The PDK used here is IHP SG13G2 with a modified .lib file: the timing, capacitance and power values were changed, while the .lef, .gds and wire RC files are unchanged. All results below are for the modified .lib, and differ from what the original PDK gives.

File: src/rtl/mmio_fifo_port_if.sv
// Purpose: CPU data-memory bus plus TX/RX stream handshakes for mmio_fifo_port.
// Latency: none (wiring only).
// Backpressure: tx_ready throttles the TX stream; rx_ready advertises RX space.
// Ports: master = CPU/stream environment side, slave = the device.
interface mmio_fifo_port_if;
    logic [15:0] read_address;
    logic        read_enable;
    logic [15:0] write_address;
    logic        write_enable;
    logic [15:0] data_in;
    logic [15:0] data_out;
    logic        selected;
    logic [15:0] tx_data;
    logic        tx_valid;
    logic        tx_ready;
    logic [15:0] rx_data;
    logic        rx_valid;
    logic        rx_ready;

    modport slave (
        input  read_address, read_enable, write_address, write_enable, data_in,
               tx_ready, rx_data, rx_valid,
        output data_out, selected, tx_data, tx_valid, rx_ready
    );

    modport master (
        output read_address, read_enable, write_address, write_enable, data_in,
               tx_ready, rx_data, rx_valid,
        input  data_out, selected, tx_data, tx_valid, rx_ready
    );
endinterface

File: src/rtl/mmio_fifo_port.sv
// Purpose: 4-word memory-mapped window bridging CPU accesses to a TX FIFO and an RX FIFO.
// Latency: data_out/selected registered, 1 cycle after read_address; FIFO state updates on the edge.
// Backpressure: TX pushes into a full FIFO drop (sticky flag); RX accepts only when not full.
// Ports: clock, reset (async active-low), bus (mmio_fifo_port_if.slave).
//   Offsets: +0 STATUS(r)/CONTROL(w), +1 TX_DATA(w), +2 RX_DATA(r, pops on read_enable), +3 COUNTS(r).
module mmio_fifo_port #(
    parameter logic [15:0] BASE_ADDRESS = 16'h2000,
    parameter int          DEPTH_LOG2   = 3
) (
    input  logic              clock,
    input  logic              reset,
    mmio_fifo_port_if.slave   bus
);
    localparam int DEPTH = 1 << DEPTH_LOG2;
    localparam int CW    = DEPTH_LOG2 + 1;

    typedef logic [DEPTH_LOG2-1:0] ptr_t;
    typedef logic [CW-1:0]         cnt_t;

    localparam cnt_t FULL_CNT = cnt_t'(DEPTH);

    logic [15:0] tx_mem [DEPTH];
    logic [15:0] rx_mem [DEPTH];
    ptr_t        tx_wr_ptr, tx_rd_ptr, rx_wr_ptr, rx_rd_ptr;
    cnt_t        tx_count, rx_count;
    logic        tx_drop, rx_underflow;
    logic [15:0] data_out_q;
    logic        selected_q;

    // Address decode: window is the 4-word aligned block at BASE_ADDRESS.
    logic       rd_hit, wr_hit;
    logic [1:0] rd_off, wr_off;
    assign rd_hit = bus.read_address[15:2]  == BASE_ADDRESS[15:2];
    assign wr_hit = bus.write_address[15:2] == BASE_ADDRESS[15:2];
    assign rd_off = bus.read_address[1:0];
    assign wr_off = bus.write_address[1:0];

    logic tx_full, tx_empty, rx_full, rx_empty;
    assign tx_full  = tx_count == FULL_CNT;
    assign tx_empty = tx_count == '0;
    assign rx_full  = rx_count == FULL_CNT;
    assign rx_empty = rx_count == '0;

    logic ctrl_wr, tx_flush, sticky_clr;
    logic tx_pop, tx_push_req, tx_push, tx_drop_set;
    logic rx_pop_req, rx_pop, rx_underflow_set, rx_push;

    assign ctrl_wr     = bus.write_enable && wr_hit && (wr_off == 2'd0);
    assign tx_flush    = ctrl_wr && bus.data_in[0];
    assign sticky_clr  = ctrl_wr && bus.data_in[4];

    // A push into a full TX FIFO still fits when the sink drains a word on
    // the same edge. Flush overrides the push entirely (no drop reported).
    assign tx_pop      = !tx_empty && bus.tx_ready;
    assign tx_push_req = bus.write_enable && wr_hit && (wr_off == 2'd1);
    assign tx_push     = tx_push_req && !tx_flush && (!tx_full || tx_pop);
    assign tx_drop_set = tx_push_req && !tx_flush && tx_full && !tx_pop;

    assign rx_pop_req       = bus.read_enable && rd_hit && (rd_off == 2'd2);
    assign rx_pop           = rx_pop_req && !rx_empty;
    assign rx_underflow_set = rx_pop_req && rx_empty;
    // rx_ready comes from the pre-edge count, so a full FIFO never accepts
    // even when the CPU pops on the same edge.
    assign rx_push          = bus.rx_valid && !rx_full;

    // Read mux over pre-edge state.
    logic [15:0] rd_word;
    always_comb begin
        rd_word = 16'h0000;
        if (rd_hit) begin
            case (rd_off)
                2'd0:    rd_word = {10'b0, rx_underflow, tx_drop, rx_full, !rx_empty,
                                    tx_empty, tx_full};
                2'd2:    rd_word = rx_empty ? 16'h0000 : rx_mem[rx_rd_ptr];
                2'd3:    rd_word = {8'(rx_count), 8'(tx_count)};
                default: rd_word = 16'h0000;
            endcase
        end
    end

    // Storage arrays carry no reset; validity is tracked by the counts.
    always_ff @(posedge clock) begin
        if (tx_push) tx_mem[tx_wr_ptr] <= bus.data_in;
        if (rx_push) rx_mem[rx_wr_ptr] <= bus.rx_data;
    end

    always_ff @(posedge clock or negedge reset) begin
        if (!reset) begin
            tx_wr_ptr    <= '0;
            tx_rd_ptr    <= '0;
            tx_count     <= '0;
            rx_wr_ptr    <= '0;
            rx_rd_ptr    <= '0;
            rx_count     <= '0;
            tx_drop      <= 1'b0;
            rx_underflow <= 1'b0;
            data_out_q   <= 16'h0000;
            selected_q   <= 1'b0;
        end else begin
            data_out_q <= rd_word;
            selected_q <= rd_hit;

            if (tx_flush) begin
                tx_wr_ptr <= '0;
                tx_rd_ptr <= '0;
                tx_count  <= '0;
            end else begin
                if (tx_push) tx_wr_ptr <= tx_wr_ptr + ptr_t'(1);
                if (tx_pop)  tx_rd_ptr <= tx_rd_ptr + ptr_t'(1);
                case ({tx_push, tx_pop})
                    2'b10:   tx_count <= tx_count + cnt_t'(1);
                    2'b01:   tx_count <= tx_count - cnt_t'(1);
                    default: tx_count <= tx_count;
                endcase
            end

            if (rx_push) rx_wr_ptr <= rx_wr_ptr + ptr_t'(1);
            if (rx_pop)  rx_rd_ptr <= rx_rd_ptr + ptr_t'(1);
            case ({rx_push, rx_pop})
                2'b10:   rx_count <= rx_count + cnt_t'(1);
                2'b01:   rx_count <= rx_count - cnt_t'(1);
                default: rx_count <= rx_count;
            endcase

            // Set beats clear when both happen on the same edge.
            if (tx_drop_set)      tx_drop <= 1'b1;
            else if (sticky_clr)  tx_drop <= 1'b0;
            if (rx_underflow_set) rx_underflow <= 1'b1;
            else if (sticky_clr)  rx_underflow <= 1'b0;
        end
    end

    assign bus.data_out = data_out_q;
    assign bus.selected = selected_q;
    assign bus.tx_data  = tx_mem[tx_rd_ptr];
    assign bus.tx_valid = !tx_empty;
    assign bus.rx_ready = !rx_full;
endmodule
File: src/flat_wrapper.sv
// flat-port wrapper written by rule: the top's interface ports become plain ports
module mmio_fifo_port_flat 
#(
    parameter logic [15:0] BASE_ADDRESS = 16'h2000,
    parameter int          DEPTH_LOG2   = 3
)
  (clock, reset, bus_read_address, bus_read_enable, bus_write_address, bus_write_enable, bus_data_in, bus_tx_ready, bus_rx_data, bus_rx_valid, bus_data_out, bus_selected, bus_tx_data, bus_tx_valid, bus_rx_ready);
  mmio_fifo_port_if bus_i ();
  input  logic clock;
  input  logic reset;
  input wire logic [$bits(bus_i.read_address)-1:0] bus_read_address;
  input wire logic [$bits(bus_i.read_enable)-1:0] bus_read_enable;
  input wire logic [$bits(bus_i.write_address)-1:0] bus_write_address;
  input wire logic [$bits(bus_i.write_enable)-1:0] bus_write_enable;
  input wire logic [$bits(bus_i.data_in)-1:0] bus_data_in;
  input wire logic [$bits(bus_i.tx_ready)-1:0] bus_tx_ready;
  input wire logic [$bits(bus_i.rx_data)-1:0] bus_rx_data;
  input wire logic [$bits(bus_i.rx_valid)-1:0] bus_rx_valid;
  output wire logic [$bits(bus_i.data_out)-1:0] bus_data_out;
  output wire logic [$bits(bus_i.selected)-1:0] bus_selected;
  output wire logic [$bits(bus_i.tx_data)-1:0] bus_tx_data;
  output wire logic [$bits(bus_i.tx_valid)-1:0] bus_tx_valid;
  output wire logic [$bits(bus_i.rx_ready)-1:0] bus_rx_ready;
  assign bus_i.read_address = bus_read_address;
  assign bus_i.read_enable = bus_read_enable;
  assign bus_i.write_address = bus_write_address;
  assign bus_i.write_enable = bus_write_enable;
  assign bus_i.data_in = bus_data_in;
  assign bus_i.tx_ready = bus_tx_ready;
  assign bus_i.rx_data = bus_rx_data;
  assign bus_i.rx_valid = bus_rx_valid;
  assign bus_data_out = bus_i.data_out;
  assign bus_selected = bus_i.selected;
  assign bus_tx_data = bus_i.tx_data;
  assign bus_tx_valid = bus_i.tx_valid;
  assign bus_rx_ready = bus_i.rx_ready;
  mmio_fifo_port #(.BASE_ADDRESS(BASE_ADDRESS), .DEPTH_LOG2(DEPTH_LOG2)) u_core (.clock(clock), .reset(reset), .bus(bus_i));
endmodule
File: config.mk
export PLATFORM = ihp-sg13g2
export DESIGN_NAME = mmio_fifo_port_flat
export DESIGN_NICKNAME = d
export VERILOG_FILES = /design/src/rtl/mmio_fifo_port_if.sv /design/src/rtl/mmio_fifo_port.sv /design/src/flat_wrapper.sv
export SDC_FILE = /design/constraint.sdc
export NUM_CORES = 1
export LEC_CHECK = 0
export BUFFER_PORTS_ARGS = -buffer_cell sg13g2_buf_2
export CAP_MARGIN = 40
export CORE_UTILIZATION = 64
export DETAILED_ROUTE_END_ITERATION = 7
export LIB_FILES = /design/modified/sg13g2_stdcell_typ_1p20V_25C.lib
export MAX_ROUTING_LAYER = Metal4
export PLACE_DENSITY = 0.9
export SETUP_SLACK_MARGIN = 0.02
export SLEW_MARGIN = 10
export SYNTH_ARGS = -nofsm -noshare
export SYNTH_HDL_FRONTEND = slang
export SYNTH_SLANG_ARGS = --single-unit
File: constraint.sdc
create_clock -name clock -period 2.49 [get_ports clock]
set_clock_uncertainty 0.15 [all_clocks]
set_input_delay 0.3735 -clock clock [delete_from_list [all_inputs] [get_ports clock]]
set_output_delay 0.3735 -clock clock [all_outputs]
set_load 0.02 [all_outputs]
File: ihp-sg13g2_excerpts/config.mk
# From ihp-sg13g2/config.mk (excerpt)
# The design's config.mk overrides what is set with ?=.
export DONT_USE_CELLS += \
sg13g2_lgcp_1 \
sg13g2_sighold \
sg13g2_slgcp_1 \
sg13g2_dfrbp_2
export MIN_ROUTING_LAYER    ?= Metal2
export MAX_ROUTING_LAYER    ?= Metal5
File: ihp-sg13g2_excerpts/tech.lef
# From ihp-sg13g2/lef/sg13g2_tech.lef (excerpt)
LAYER Metal1
  TYPE ROUTING ;
  DIRECTION HORIZONTAL ;
  PITCH 0.42 ;
  WIDTH 0.16 ;
END Metal1
LAYER Metal2
  TYPE ROUTING ;
  DIRECTION VERTICAL ;
  PITCH 0.48 ;
  WIDTH 0.20 ;
END Metal2
LAYER Metal3
  TYPE ROUTING ;
  DIRECTION HORIZONTAL ;
  PITCH 0.42 ;
  WIDTH 0.20 ;
END Metal3
LAYER Metal4
  TYPE ROUTING ;
  DIRECTION VERTICAL ;
  PITCH 0.48 ;
  WIDTH 0.20 ;
END Metal4
LAYER Metal5
  TYPE ROUTING ;
  DIRECTION HORIZONTAL ;
  PITCH 0.42 ;
  WIDTH 0.20 ;
END Metal5
# From ihp-sg13g2/lef/sg13g2_stdcell.lef (excerpt)
SITE CoreSite
  CLASS CORE ;
  SIZE 0.48 BY 3.78 ;
END CoreSite
File: ihp-sg13g2_excerpts/setRC.tcl
# From ihp-sg13g2/setRC.tcl (excerpt)
# kohm/um and pF/um, for estimates until the routed wires are extracted.
set_layer_rc -layer Metal2 -resistance 2.53519E-03 -capacitance 1.69121E-04
set_layer_rc -layer Metal3 -resistance 1.54329E-03 -capacitance 1.82832E-04
set_layer_rc -layer Metal4 -resistance 6.31424E-04 -capacitance 1.66454E-04
set_layer_rc -layer Metal5 -resistance 6.84051E-04 -capacitance 8.57431E-05
set_wire_rc -signal -resistance 2.07259E-03 -capacitance 1.73072E-04
set_wire_rc -clock -resistance 2.48603E-03 -capacitance 1.44812E-04
File: ihp-sg13g2_excerpts/modified/cells.lib
/* modified .lib: these are not the original PDK's values */
/* An excerpt, not the whole library; the values are the modified ones that the flow read. It holds,
   for a selection of cell families, the type with the most instances after synthesis of run 1. It
   also covers part of the worst setup path after synthesis of run 1. Some of that path's arcs have
   their delay table, with only the index points near the path's slews and loads. Where several
   tables fit an arc's edges, the slowest sets its delay; tables that set no delay on this path are
   left out. The other tables are samples, cut to their first index points. Everything else is left
   out. */
/* /design/modified/sg13g2_stdcell_typ_1p20V_25C.lib (modified) */
library (sg13g2_stdcell_typ_1p20V_25C) {
  delay_model : table_lookup;
  capacitive_load_unit (1,pf);
  leakage_power_unit : "1pW";
  time_unit : "1ns";
  voltage_unit : "1V";
  nom_voltage : 1.2;
  power_lut_template (POWER_7x7ds1) {
    variable_1 : input_transition_time;
    variable_2 : total_output_net_capacitance;
  }
  lu_table_template (TIMING_DELAY_7x7ds1) {
    variable_1 : input_net_transition;
    variable_2 : total_output_net_capacitance;
  }
  power_lut_template (passive_POWER_7x1ds1) {
    variable_1 : input_transition_time;
  }
  cell (sg13g2_a21oi_1) {
    area : 9.072;
    cell_leakage_power : 111.043;
    pin (Y) {
      direction : "output";
      function : "!((A1*A2)+B1)";
      timing () {
        related_pin : "A1";
        timing_sense : negative_unate;
        timing_type : combinational;
        cell_rise (TIMING_DELAY_7x7ds1) {
          index_1 ("0.0186, 0.0966");
          index_2 ("0.001, 0.0234, 0.039");
          values ( \
            "0.0262697, 0.100074, 0.150492", \
            "0.0406828, 0.118251, 0.168907" \
          );
        }
      }
    }
    pin (A1) {
      direction : "input";
      capacitance : 0.00325503;
    }
    pin (A2) {
      direction : "input";
      capacitance : 0.00329345;
    }
    pin (B1) {
      direction : "input";
      capacitance : 0.00310855;
    }
  }
  cell (sg13g2_and2_1) {
    area : 9.072;
    cell_leakage_power : 148.619;
    pin (X) {
      direction : "output";
      function : "(A*B)";
    }
    pin (A) {
      direction : "input";
      capacitance : 0.00348331;
    }
    pin (B) {
      direction : "input";
      capacitance : 0.00347448;
    }
  }
  cell (sg13g2_and4_1) {
    area : 14.5152;
    pin (X) {
      direction : "output";
      function : "(A*B*C*D)";
      timing () {
        related_pin : "B";
        timing_sense : positive_unate;
        timing_type : combinational;
        cell_rise (TIMING_DELAY_7x7ds1) {
          index_1 ("0.0186, 0.0966");
          index_2 ("0.001, 0.0234, 0.039");
          values ( \
            "0.0637915, 0.105399, 0.127882", \
            "0.078523, 0.120273, 0.142991" \
          );
        }
      }
    }
    pin (A) {
      direction : "input";
      capacitance : 0.00324658;
    }
    pin (B) {
      direction : "input";
      capacitance : 0.00341923;
    }
    pin (C) {
      direction : "input";
      capacitance : 0.00341293;
    }
    pin (D) {
      direction : "input";
      capacitance : 0.00342384;
    }
  }
  cell (sg13g2_buf_1) {
    area : 7.2576;
    cell_leakage_power : 82.7377;
    pin (X) {
      direction : "output";
      function : "A";
      internal_power () {
        related_pin : "A";
        rise_power (POWER_7x7ds1) {
          index_1 ("0.0186, 0.0966, 0.174");
          index_2 ("0.001, 0.0234, 0.039");
          values ( \
            "0.00634301, 0.00679811, 0.00678642", \
            "0.00604179, 0.00641481, 0.00650006", \
            "0.00608395, 0.0063576, 0.00636717" \
          );
        }
      }
    }
    pin (A) {
      direction : "input";
      capacitance : 0.00208232;
    }
  }
  cell (sg13g2_buf_2) {
    area : 9.072;
    pin (X) {
      direction : "output";
      function : "A";
      timing () {
        related_pin : "A";
        timing_sense : positive_unate;
        timing_type : combinational;
        cell_rise (TIMING_DELAY_7x7ds1) {
          index_1 ("0.0186, 0.0966");
          index_2 ("0.001, 0.0468, 0.078");
          values ( \
            "0.0392478, 0.0883414, 0.118977", \
            "0.0654559, 0.115306, 0.145908" \
          );
        }
      }
    }
    pin (A) {
      direction : "input";
      capacitance : 0.00240972;
    }
  }
  cell (sg13g2_buf_4) {
    area : 14.5152;
    pin (X) {
      direction : "output";
      function : "A";
      timing () {
        related_pin : "A";
        timing_sense : positive_unate;
        timing_type : combinational;
        cell_rise (TIMING_DELAY_7x7ds1) {
          index_1 ("0.0186, 0.0966");
          index_2 ("0.001, 0.0936, 0.156");
          values ( \
            "0.0496039, 0.10253, 0.133346", \
            "0.0787934, 0.132548, 0.163203" \
          );
        }
      }
    }
    pin (A) {
      direction : "input";
      capacitance : 0.00340598;
    }
  }
  cell (sg13g2_dfrbpq_1) {
    area : 48.9888;
    cell_leakage_power : 581.988;
    pin (Q) {
      direction : "output";
      function : "IQ";
      timing () {
        related_pin : "CLK";
        timing_sense : non_unate;
        timing_type : rising_edge;
        cell_rise (TIMING_DELAY_7x7ds1) {
          index_1 ("0.0186, 0.0966");
          index_2 ("0.001, 0.0234");
          values ( \
            "0.109418, 0.155089", \
            "0.135718, 0.181791" \
          );
        }
      }
    }
    pin (CLK) {
      direction : "input";
      capacitance : 0.00282507;
      internal_power () {
        rise_power (passive_POWER_7x1ds1) {
          index_1 ("0.0186, 0.0966, 0.174");
          values ( \
            "0.0192214, 0.0185493, 0.0185952" \
          );
        }
      }
    }
    pin (D) {
      direction : "input";
      capacitance : 0.00144801;
    }
    pin (RESET_B) {
      direction : "input";
      capacitance : 0.00518839;
    }
    ff (IQ,IQN) {
      clear : "RESET_B'";
      clocked_on : "CLK";
      next_state : "D";
    }
  }
  cell (sg13g2_inv_1) {
    area : 5.4432;
    cell_leakage_power : 84.4243;
    pin (Y) {
      direction : "output";
      function : "!(A)";
      timing () {
        related_pin : "A";
        timing_sense : negative_unate;
        timing_type : combinational;
        cell_rise (TIMING_DELAY_7x7ds1) {
          index_1 ("0.0186, 0.0966, 0.174");
          index_2 ("0.001, 0.0234");
          values ( \
            "0.0180969, 0.0747093", \
            "0.0350534, 0.112094", \
            "0.0435242, 0.141706" \
          );
        }
      }
    }
    pin (A) {
      direction : "input";
      capacitance : 0.00309685;
    }
  }
  cell (sg13g2_mux2_1) {
    area : 18.144;
    cell_leakage_power : 312.851;
    pin (X) {
      direction : "output";
      function : "(!S*A0)+(S*A1)";
      timing () {
        related_pin : "S";
        timing_sense : negative_unate;
        timing_type : combinational;
        when : "(A0 * !A1)";
        cell_fall (TIMING_DELAY_7x7ds1) {
          index_1 ("0.0186, 0.0966");
          index_2 ("0.001, 0.0234");
          values ( \
            "0.128905, 0.190356", \
            "0.159953, 0.221337" \
          );
        }
      }
      internal_power () {
        related_pin : "S";
        rise_power (POWER_7x7ds1) {
          index_1 ("0.0186, 0.0966, 0.174");
          index_2 ("0.001, 0.0234, 0.039");
          values ( \
            "0.0146136, 0.0152264, 0.0152706", \
            "0.0144665, 0.0150482, 0.0151423", \
            "0.0144163, 0.014884, 0.0149832" \
          );
        }
      }
    }
    pin (A0) {
      direction : "input";
      capacitance : 0.0035313;
    }
    pin (A1) {
      direction : "input";
      capacitance : 0.00366345;
    }
    pin (S) {
      direction : "input";
      capacitance : 0.00641389;
    }
  }
  cell (sg13g2_nand2_1) {
    area : 7.2576;
    cell_leakage_power : 79.6207;
    pin (Y) {
      direction : "output";
      function : "!(A*B)";
    }
    pin (A) {
      direction : "input";
      capacitance : 0.0034054;
    }
    pin (B) {
      direction : "input";
      capacitance : 0.00351418;
    }
  }
  cell (sg13g2_nand4_1) {
    area : 10.8864;
    pin (Y) {
      direction : "output";
      function : "!(A*B*C*D)";
      timing () {
        related_pin : "D";
        timing_sense : negative_unate;
        timing_type : combinational;
        cell_fall (TIMING_DELAY_7x7ds1) {
          index_1 ("0.0186, 0.0966");
          index_2 ("0.001, 0.0234");
          values ( \
            "0.0680242, 0.21393", \
            "0.0892111, 0.237788" \
          );
        }
      }
    }
    pin (A) {
      direction : "input";
      capacitance : 0.00338782;
    }
    pin (B) {
      direction : "input";
      capacitance : 0.0035522;
    }
    pin (C) {
      direction : "input";
      capacitance : 0.0035743;
    }
    pin (D) {
      direction : "input";
      capacitance : 0.00353922;
    }
  }
  cell (sg13g2_nor2_1) {
    area : 7.2576;
    cell_leakage_power : 72.1434;
    pin (Y) {
      direction : "output";
      function : "!(A+B)";
    }
    pin (A) {
      direction : "input";
      capacitance : 0.00361841;
    }
    pin (B) {
      direction : "input";
      capacitance : 0.00347368;
    }
  }
  cell (sg13g2_nor4_1) {
    area : 10.8864;
    pin (Y) {
      direction : "output";
      function : "!(A+B+C+D)";
      timing () {
        related_pin : "D";
        timing_sense : negative_unate;
        timing_type : combinational;
        cell_rise (TIMING_DELAY_7x7ds1) {
          index_1 ("0.0186, 0.0966");
          index_2 ("0.001, 0.0234");
          values ( \
            "0.0541746, 0.25892", \
            "0.0727627, 0.278282" \
          );
        }
      }
    }
    pin (A) {
      direction : "input";
      capacitance : 0.00355423;
    }
    pin (B) {
      direction : "input";
      capacitance : 0.00357357;
    }
    pin (C) {
      direction : "input";
      capacitance : 0.00353707;
    }
    pin (D) {
      direction : "input";
      capacitance : 0.00337078;
    }
  }
  cell (sg13g2_o21ai_1) {
    area : 9.072;
    cell_leakage_power : 183.628;
    pin (Y) {
      direction : "output";
      function : "!((A1+A2)*B1)";
      timing () {
        related_pin : "A1";
        timing_sense : negative_unate;
        timing_type : combinational;
        cell_rise (TIMING_DELAY_7x7ds1) {
          index_1 ("0.0186, 0.0966, 0.174");
          index_2 ("0.001, 0.0234, 0.039");
          values ( \
            "0.0507995, 0.169957, 0.251548", \
            "0.0724647, 0.194584, 0.276391", \
            "0.0865518, 0.215661, 0.297767" \
          );
        }
      }
    }
    pin (A1) {
      direction : "input";
      capacitance : 0.00310183;
    }
    pin (A2) {
      direction : "input";
      capacitance : 0.00307335;
    }
    pin (B1) {
      direction : "input";
      capacitance : 0.00295286;
    }
  }
  cell (sg13g2_or4_1) {
    area : 14.5152;
    cell_leakage_power : 89.3585;
    pin (X) {
      direction : "output";
      function : "(A+B+C+D)";
      timing () {
        related_pin : "A";
        timing_sense : positive_unate;
        timing_type : combinational;
        cell_rise (TIMING_DELAY_7x7ds1) {
          index_1 ("0.0186, 0.0966, 0.174");
          index_2 ("0.001, 0.0234, 0.039");
          values ( \
            "0.0439075, 0.0891742, 0.117894", \
            "0.0719095, 0.117077, 0.145807", \
            "0.0912594, 0.137229, 0.165855" \
          );
        }
      }
    }
    pin (A) {
      direction : "input";
      capacitance : 0.00323481;
    }
    pin (B) {
      direction : "input";
      capacitance : 0.00312144;
    }
    pin (C) {
      direction : "input";
      capacitance : 0.00308049;
    }
    pin (D) {
      direction : "input";
      capacitance : 0.00297786;
    }
  }
  cell (sg13g2_tiehi) {
    area : 7.2576;
    cell_leakage_power : 80.7119;
    pin (L_HI) {
      direction : "output";
      function : "1";
    }
  }
  cell (sg13g2_xnor2_1) {
    area : 14.5152;
    cell_leakage_power : 196.715;
    pin (Y) {
      direction : "output";
      function : "!(A^B)";
      timing () {
        related_pin : "A";
        timing_sense : non_unate;
        timing_type : combinational;
        cell_rise (TIMING_DELAY_7x7ds1) {
          index_1 ("0.0186, 0.0966");
          index_2 ("0.001, 0.0234");
          values ( \
            "0.0320937, 0.109985", \
            "0.0483433, 0.128964" \
          );
        }
      }
    }
    pin (A) {
      direction : "input";
      capacitance : 0.00522826;
    }
    pin (B) {
      direction : "input";
      capacitance : 0.00473213;
    }
  }
}
Results with the modified .lib:
# Cells and area after synthesis of run 1, for the excerpt's cell types
# synth_cell_usage
cell_type,count,area_um2
dfrbpq_1,295,14451.7
mux2_1,284,5152.9
buf_1,62,450.0
buf_2,36,326.6
nor2_1,32,232.2
a21oi_1,20,181.4
inv_1,19,103.4
nand2_1,16,116.1
o21ai_1,13,117.9
xnor2_1,10,145.2
buf_4,8,116.1
and2_1,7,63.5
nand4_1,6,65.3
nor4_1,6,65.3
or4_1,5,72.6
and4_1,3,43.5
tiehi,1,7.3
other types (15),137,3290.9
total,960,25002.0

# Slew, load and delay along the worst setup path after synthesis of run 1
# OpenSTA, ideal clock, no wires.
# synth_launch
path_kind,input port to flip-flop
port_arrival_ns,0.3735
# synth_path_arcs
cell_type,pins,edge_in_out,input_transition_ns,output_load_pF,cell_delay_ns,t_out_ns
nor4_2,A -> Y,fall -> rise,0.0000,0.0071,0.1078,0.4813
and4_1,B -> X,rise -> rise,0.0920,0.0036,0.0824,0.5637
buf_4,A -> X,rise -> rise,0.0208,0.0282,0.0660,0.6297
nand4_1,D -> Y,rise -> fall,0.0315,0.0024,0.0805,0.7102
buf_2,A -> X,fall -> fall,0.0617,0.0220,0.0768,0.7869
nor4_1,D -> Y,fall -> rise,0.0330,0.0024,0.0709,0.8578
buf_2,A -> X,rise -> rise,0.0825,0.0468,0.1105,0.9683
buf_8,A -> X,rise -> rise,0.0732,0.0647,0.0753,1.0436
mux2_1,S -> X,rise -> fall,0.0330,0.0015,0.1359,1.1794
# synth_path_end
t_arrival_ns,1.1794
t_required_ns,2.2551
setup_slack_ns,1.0757

Results with the modified .lib:
==> flow_metrics.py, run 1 <==
metrics = {
    "outcome": {
        "status": "completed",
    },
    "synth": {
        "avgSynthCellArea_um2": 26.0,
        "yosysWarnings": 1,
        "syn_area_um2": 25000,
        "ys_ff_latch": 295,
        "synthDistinctLibCells": 32,
        "ys_seq_area_share_pct": 57.8,
        "synth_cells": 960,
        "synth_ff_type": "dfrbpq_1",
    },
    "grt": {
        "grt_pass1_vias": 8883,
        "grt_max_degree": 9,
        "grt_use_total_pct": 14.0,
        "grt_pass1_wl_mm": 64.6,
        "antenna_found_initial": 0,
        "grt_overflow": 0,
    },
    "setup_path": {
        "crit_buf_inv": 3,
        "setup.worst_path.end_class": "output port",
        "rr_startpoint": "u_core.tx_count[1]",
        "arrival_ns": 1.30,
        "crit_family": "buffers and inverters",
        "path_class": "reg2out",
        "worst_ep_required_time_ns": 1.97,
        "critPathMaxStageDelay_ns": 0.26,
        "timing.rr.end": "u_core.tx_mem[2][12]",
        "crit_chain": "buf_1 -> buf_1 -> mux4_1 -> mux2_1 -> buf_2",
        "cpMostUsedCell": "buf_1",
        "start_kind": "flop",
        "worst-r2r-setup-slack_ns": 0.89,
        "reg2reg_depth": 6,
        "crit_fanout": 8,
        "critPathSlowestCell": "dfrbpq_1",
    },
    "min_path": {
        "hold_class": "reg2reg",
        "min_path_cells": 1,
        "worstHoldEndpoint": "u_core.rx_rd_ptr[2]",
        "hp-start": "u_core.rx_rd_ptr[2]",
    },
    "detailed_routing": {
        "via_count": 8281,
        "ant_nets": 0,
        "wl_per_cell_um": 31.4,
        "drtPass1Iterations": 4,
        "first_iter_violations": 427,
        "routed_wl_mm": 42.1,
        "vias_per_cell": 6.18,
        "drcViolationCount": 0,
    },
    "pwr": {
        "p_per_area_nw_per_um2": 756,
        "vdd_drop_max_mv": 10.8,
        "power_mw": 22.3,
        "p_leak_nw": 958,
    },
    "clock_tree": {
        "clkSinkCount": 295,
        "hold_buffers": 0,
        "ctsResizeCount": 0,
        "clockRootBuffer": "buf_8",
        "cts_tree": "done",
        "clk_latency_ns": 0.20,
        "post-cts-setup-buffers": 0,
        "cts.reportedPaths.clkPinSlew_ns": 0.02,
        "cts_buffer_depth": 3,
        "htreeDepth": 3,
        "cts_buffers": 46,
    },
    "timing": {
        "hold_viol": 0,
        "period_needed_ns": 1.83,
        "max_freq_ghz": 0.547,
        "max_slew_margin_pct": 76.6,
        "drv_fanout": 0,
        "rsz0062_at_grt": "no",
        "finalSetupViolations": 0,
        "slew_viol_final": 0,
        "tightest_slew_ns": 0.588,
        "tns_ns": 0,
        "finalCritPeriodShare_pct": 73.4,
    },
    "floorplanning": {
        "die_h_um": 233,
        "start_util_pct": 65.7,
        "n_tap_cell": 0,
        "ios": 105,
        "die_w_um": 233,
        "die_area_um2": 54100,
        "core_area_um2": 38000,
        "rows": 51,
    },
    "placement": {
        "numPortBuffers": 104,
        "gp_congestion": 0.576,
        "dp_hpwl_mm": 31.1,
    },
    "layout": {
        "nets": 1407,
        "drive_gt1_share_pct": 12.3,
        "fin_util_pct": 77.4,
        "num_antenna_cells": 0,
        "synthToLayoutAreaGrowth_pct": 17.8,
    },
    "run": {
        "max_cap_violations": 0,
    },
}
[layer usage]
metal	routed length (um)	GRT usage [%]	part of all wire, %
Metal2	24200	26.9	58
Metal3	16400	14.6	39
Metal4	1430	0.377	3.4
Metal5	0	-	0
[cells in the final DEF, fill, tap and decap left out, drive strengths merged, types with 3 or more instances in the layout]
cell type    n
a21oi       20
a221oi       3
a22oi       11
and2         7
and4         3
buf        232
dfrbpq     295
inv         20
mux2       284
mux4        64
nand2       16
nand2b       5
nand3       13
nand4        6
nor2        32
nor2b        9
nor3        12
nor4        11
o21ai       13
or2          4
or3          3
or4          5
tiehi      256
xnor2       10
[area by class of cell]
| type | count | area, um^2 |
|---|---|---|
| Sequential cell | 295 | 14500 |
| Fill cell | 1321 | 8580 |
| Tie cell | 256 | 1860 |
| Clock inverter | 1 | 5.44 |
| Clock buffer | 49 | 2030 |
| Multi-Input combinational cell | 536 | 9480 |
| Timing Repair Buffer | 183 | 1530 |
| Inverter | 19 | 103 |
[logic make-up after synthesis]
group	count (synthesis)	synth area share [%]
DFF	295	57.8
and+or+nand+nor	129	4.99
AOI/OAI and AO/OA	47	1.85
xor gates and xnor gates	12	0.697
muxes	348	30.4
buffers and inverters	128	4.27
other	1	0.0290
[synthesized netlist by cell type, types with 3 or more instances]
cell type | count | area share [%]
buf_1 | 62 | 1.8
nor3_1 | 10 | 0.36
or4_1 | 5 | 0.29
inv_1 | 19 | 0.41
nor2_1 | 32 | 0.93
o21ai_1 | 13 | 0.47
nand2b_1 | 5 | 0.18
or2_1 | 4 | 0.15
buf_8 | 3 | 0.28
nor4_1 | 6 | 0.26
mux4_1 | 64 | 9.8
nor2b_1 | 9 | 0.33
nand4_1 | 6 | 0.26
buf_4 | 8 | 0.46
buf_2 | 36 | 1.3
xnor2_1 | 10 | 0.58
a221oi_1 | 3 | 0.17
and4_1 | 3 | 0.17
and2_1 | 7 | 0.25
a21oi_1 | 20 | 0.73
nand2_1 | 16 | 0.46
nand3_1 | 13 | 0.47
or3_1 | 3 | 0.15
mux2_1 | 284 | 21
nor4_2 | 5 | 0.44
dfrbpq_1 | 295 | 58
a22oi_1 | 11 | 0.48
[how the worst max path moves through the flow]
stage | start | endpoint | slack (ns) | cells past startpoint
after CTS | u_core.tx_rd_ptr[0] | bus_tx_data[0] | 0.64 | 5
after detailed placement | bus_write_address[5] | u_core.tx_mem[2][12] | 0.57 | 7
final | u_core.tx_rd_ptr[2] | bus_tx_data[8] | 0.66 | 5
after floorplan | bus_write_address[5] | u_core.tx_mem[0][10] | 1.08 | 9
after global routing | u_core.tx_rd_ptr[0] | bus_tx_data[0] | 0.58 | 5
after global placement | bus_write_address[5] | u_core.tx_mem[2][12] | 0.61 | 7
[metrics by stage]
| step | hold slack (ns) | instance area, um^2 | setup WS, ns | std cells |
|---|---|---|---|---|
| final | 0.0403 | 29500 | 0.662 | 1339 |
| after CTS | 0.0426 | 29500 | 0.643 | 1339 |
| after detailed placement | 0.0378 | 27400 | 0.572 | 1289 |
| after global placement | 0.0320 | 27400 | 0.606 | 1289 |
| after global routing | 0.0521 | 29500 | 0.578 | 1339 |
| after floorplan | 0.0375 | 26900 | 1.08 | 1215 |
[power breakdown]
part	switching, mW	internal, mW	total [mW]
clock	1.31	2.89	4.20
combinational	0.951	2.63	3.58
sequential	0.559	13.9	14.5
total	2.82	19.4	22.3
[registers in the layout (all words and copies together) (netlist names)]
name                 count
u_core.rx_count          4
u_core.rx_rd_ptr         3
u_core.tx_drop           1
u_core.bus.data_out     16
u_core.tx_count          4
u_core.tx_mem          128
u_core.rx_underflow      1
u_core.rx_wr_ptr         3
u_core.tx_wr_ptr         3
u_core.rx_mem          128
u_core.tx_rd_ptr         3
u_core.bus.selected      1
Power figures use the tool's default switching activity.
==> inputs of run 2 (changes only) <==
--- a/config.mk
+++ b/config.mk
@@ -7,11 +7,11 @@
 export LEC_CHECK = 0
 export BUFFER_PORTS_ARGS = -buffer_cell sg13g2_buf_2
 export CAP_MARGIN = 40
-export CORE_UTILIZATION = 64
+export CORE_UTILIZATION = 54
 export DETAILED_ROUTE_END_ITERATION = 7
 export LIB_FILES = /design/modified/sg13g2_stdcell_typ_1p20V_25C.lib
 export MAX_ROUTING_LAYER = Metal4
-export PLACE_DENSITY = 0.9
+export PLACE_DENSITY = 0.8
 export SETUP_SLACK_MARGIN = 0.02
 export SLEW_MARGIN = 10
 export SYNTH_ARGS = -nofsm -noshare
==> constraint.sdc (replaced) <==
create_clock -name clock -period 1.6 [get_ports clock]
set_clock_uncertainty 0.15 [all_clocks]
set_input_delay 0.24 -clock clock [delete_from_list [all_inputs] [get_ports clock]]
set_output_delay 0.24 -clock clock [all_outputs]
set_load 0.02 [all_outputs]
Results with the modified .lib:
==> flow_metrics.py, run 2 (same netlist as run 1, synthesis figures left out) <==
metrics = {
    "timing": {
        "slew_viol_final": 0,
        "whs_ns": 0.0336,
        "finalSetupViolations": 0,
        "tns_ns": 0,
        "rsz0062_at_grt": "no",
        "drv_fanout": 0,
        "period_needed_ns": 1.48,
        "max_freq_ghz": 0.673,
        "max_slew_margin_pct": 85.4,
        "hold_viol": 0,
        "finalCritPeriodShare_pct": 92.8,
        "tightest_slew_ns": 0.367,
    },
    "grt": {
        "grt_pass1_vias": 8859,
        "grt_overflow": 0,
        "grt_use_total_pct": 12.1,
        "antenna_found_initial": 0,
        "grt_max_degree": 9,
        "grt_pass1_wl_mm": 64.2,
    },
    "clock_tree": {
        "ctsResizeCount": 0,
        "cts_buffer_depth": 3,
        "cts_buffers": 46,
        "htreeDepth": 3,
        "clkSinkCount": 295,
        "post-cts-setup-buffers": 0,
        "clk_latency_ns": 0.19,
        "cts.reportedPaths.clkPinSlew_ns": 0.02,
        "cts_tree": "done",
        "clockRootBuffer": "buf_8",
        "hold_buffers": 0,
    },
    "pwr": {
        "combPwrFrac_pct": 16.0,
        "swShare_pct": 12.6,
        "p_seq_share_pct": 65.0,
        "p_leak_nw": 1540,
        "intPower_mw": 30.3,
        "vdd_drop_max_mv": 9.47,
        "p_switching_mw": 4.36,
        "p_clk_share_pct": 18.9,
        "p_per_area_nw_per_um2": 1170,
    },
    "floorplanning": {
        "core_area_um2": 45400,
        "ios": 105,
        "start_util_pct": 55.0,
        "die_area_um2": 62600,
        "n_tap_cell": 0,
        "rows": 56,
        "die_h_um": 250,
        "die_w_um": 250,
    },
    "setup_path": {
        "crit_buf_inv": 2,
        "setup.worst_path.end_class": "output port",
        "worst_ep_required_time_ns": 1.21,
        "crit_fanout": 6,
        "arrival_ns": 1.09,
        "crit_family": "multiplexers",
        "critPathMaxStageDelay_ns": 0.28,
        "path_class": "reg2out",
        "start_kind": "flop",
        "critPathSlowestCell": "mux4_1",
        "crit_chain": "buf_1 -> mux4_1 -> mux2_1 -> buf_2",
    },
    "detailed_routing": {
        "vias_per_cell": 6.05,
        "first_iter_violations": 433,
        "via_count": 8177,
        "ant_nets": 0,
        "drcViolationCount": 0,
        "metal3WireLength_mm": 16.5,
        "drtPass1Iterations": 5,
        "wl_metal2_mm": 24.2,
        "wl_per_cell_um": 30.8,
        "dr_wl_metal4_um": 933,
        "routed_wl_mm": 41.6,
    },
    "layout": {
        "fillers": 2037,
        "final_common_cell": "dfrbpq_1",
        "multi_input_area_um2": 9480,
        "synthToLayoutAreaGrowth_pct": 18.6,
        "nets": 1419,
        "layout_common_cells": "dfrbpq_1, mux2_1, tiehi, buf_2, mux4_1",
        "drive_gt1_share_pct": 14.0,
        "final-seq-area_um2": 14500,
        "num_antenna_cells": 0,
    },
    "placement": {
        "gp_congestion": 0.563,
        "numPortBuffers": 104,
        "dp_hpwl_mm": 31.2,
    },
    "min_path": {
        "hold_class": "in2async",
    },
    "outcome": {
        "status": "completed",
    },
    "run": {
        "max_cap_violations": 0,
    },
}
-- run 2: worst paths after layout --
| check | startpoint | end | slack (ns) | cells after the start |
|---|---|---|---|---|
| min in group clock | bus_read_enable | u_core.rx_underflow | 0.05 | 3 |
| min | reset | u_core.bus.data_out[12] | 0.03 | 1 |
| max in group asynchronous | reset | u_core.bus.data_out[3] | 0.91 | 3 |
| max reg2reg | u_core.tx_count[1] | u_core.tx_mem[2][15] | 0.28 | 8 |
| min reg2reg | u_core.rx_underflow | u_core.rx_underflow | 0.06 | 2 |
| max | u_core.tx_rd_ptr[2] | bus_tx_data[9] | 0.12 | 4 |
-- run 2: layout make-up --
cell class,instances,area share (%)
inverters,19,0.349
clock buffers,49,6.84
multi-input cells,536,32.0
flip-flops and latches,295,48.7
tie cells,256,6.27
clock inverters,1,0.0184
repair buffers,195,5.81
-- run 2: routing by layer --
metal   vias up  global-route usage (%)  share of wire (%)
Metal5        -                       -                  0
Metal4        0                   0.362                2.2
Metal3      144                    12.6                 40
Metal2     3728                    23.3                 58
Metal1     4305                       -                  -
-- run 2: worst reg2reg max path: stages, from the launching register on --
cell      delay, ns
dfrbpq_1       0.19
or3_1          0.10
or2_1          0.07
nand4_1        0.12
buf_1          0.11
nor4_1         0.15
buf_4          0.14
buf_2          0.07
mux2_1         0.14
-- run 2: per-stage QoR --
| step | worst slack [ns] | instances | area [um^2] | power, mW | util (%) |
|---|---|---|---|---|---|
| 3_5_place_dp | 0.0859 | 1301 | 27600 | 28.1 | 60.8 |
| 6_report | 0.115 | 1351 | 29600 | 34.6 | 65.3 |
| 3_3_place_gp | 0.165 | 1301 | 27600 | 28.0 | 60.8 |
| 2_1_floorplan | 0.319 | 1215 | 26900 | 27.3 | - |
| 4_1_cts | 0.0846 | 1351 | 29600 | 34.7 | 65.3 |
| 5_1_grt | 0.0439 | 1351 | 29600 | 35.4 | 65.3 |
-- run 2: power groups by stage --
stage,registers [mW],clock network [mW],logic (mW)
2_1_floorplan,22.2,0,5.12
3_3_place_gp,22.6,0,5.45
3_5_place_dp,22.6,0,5.53
4_1_cts,22.5,6.60,5.56
5_1_grt,22.7,6.86,5.83
6_report,22.5,6.56,5.55
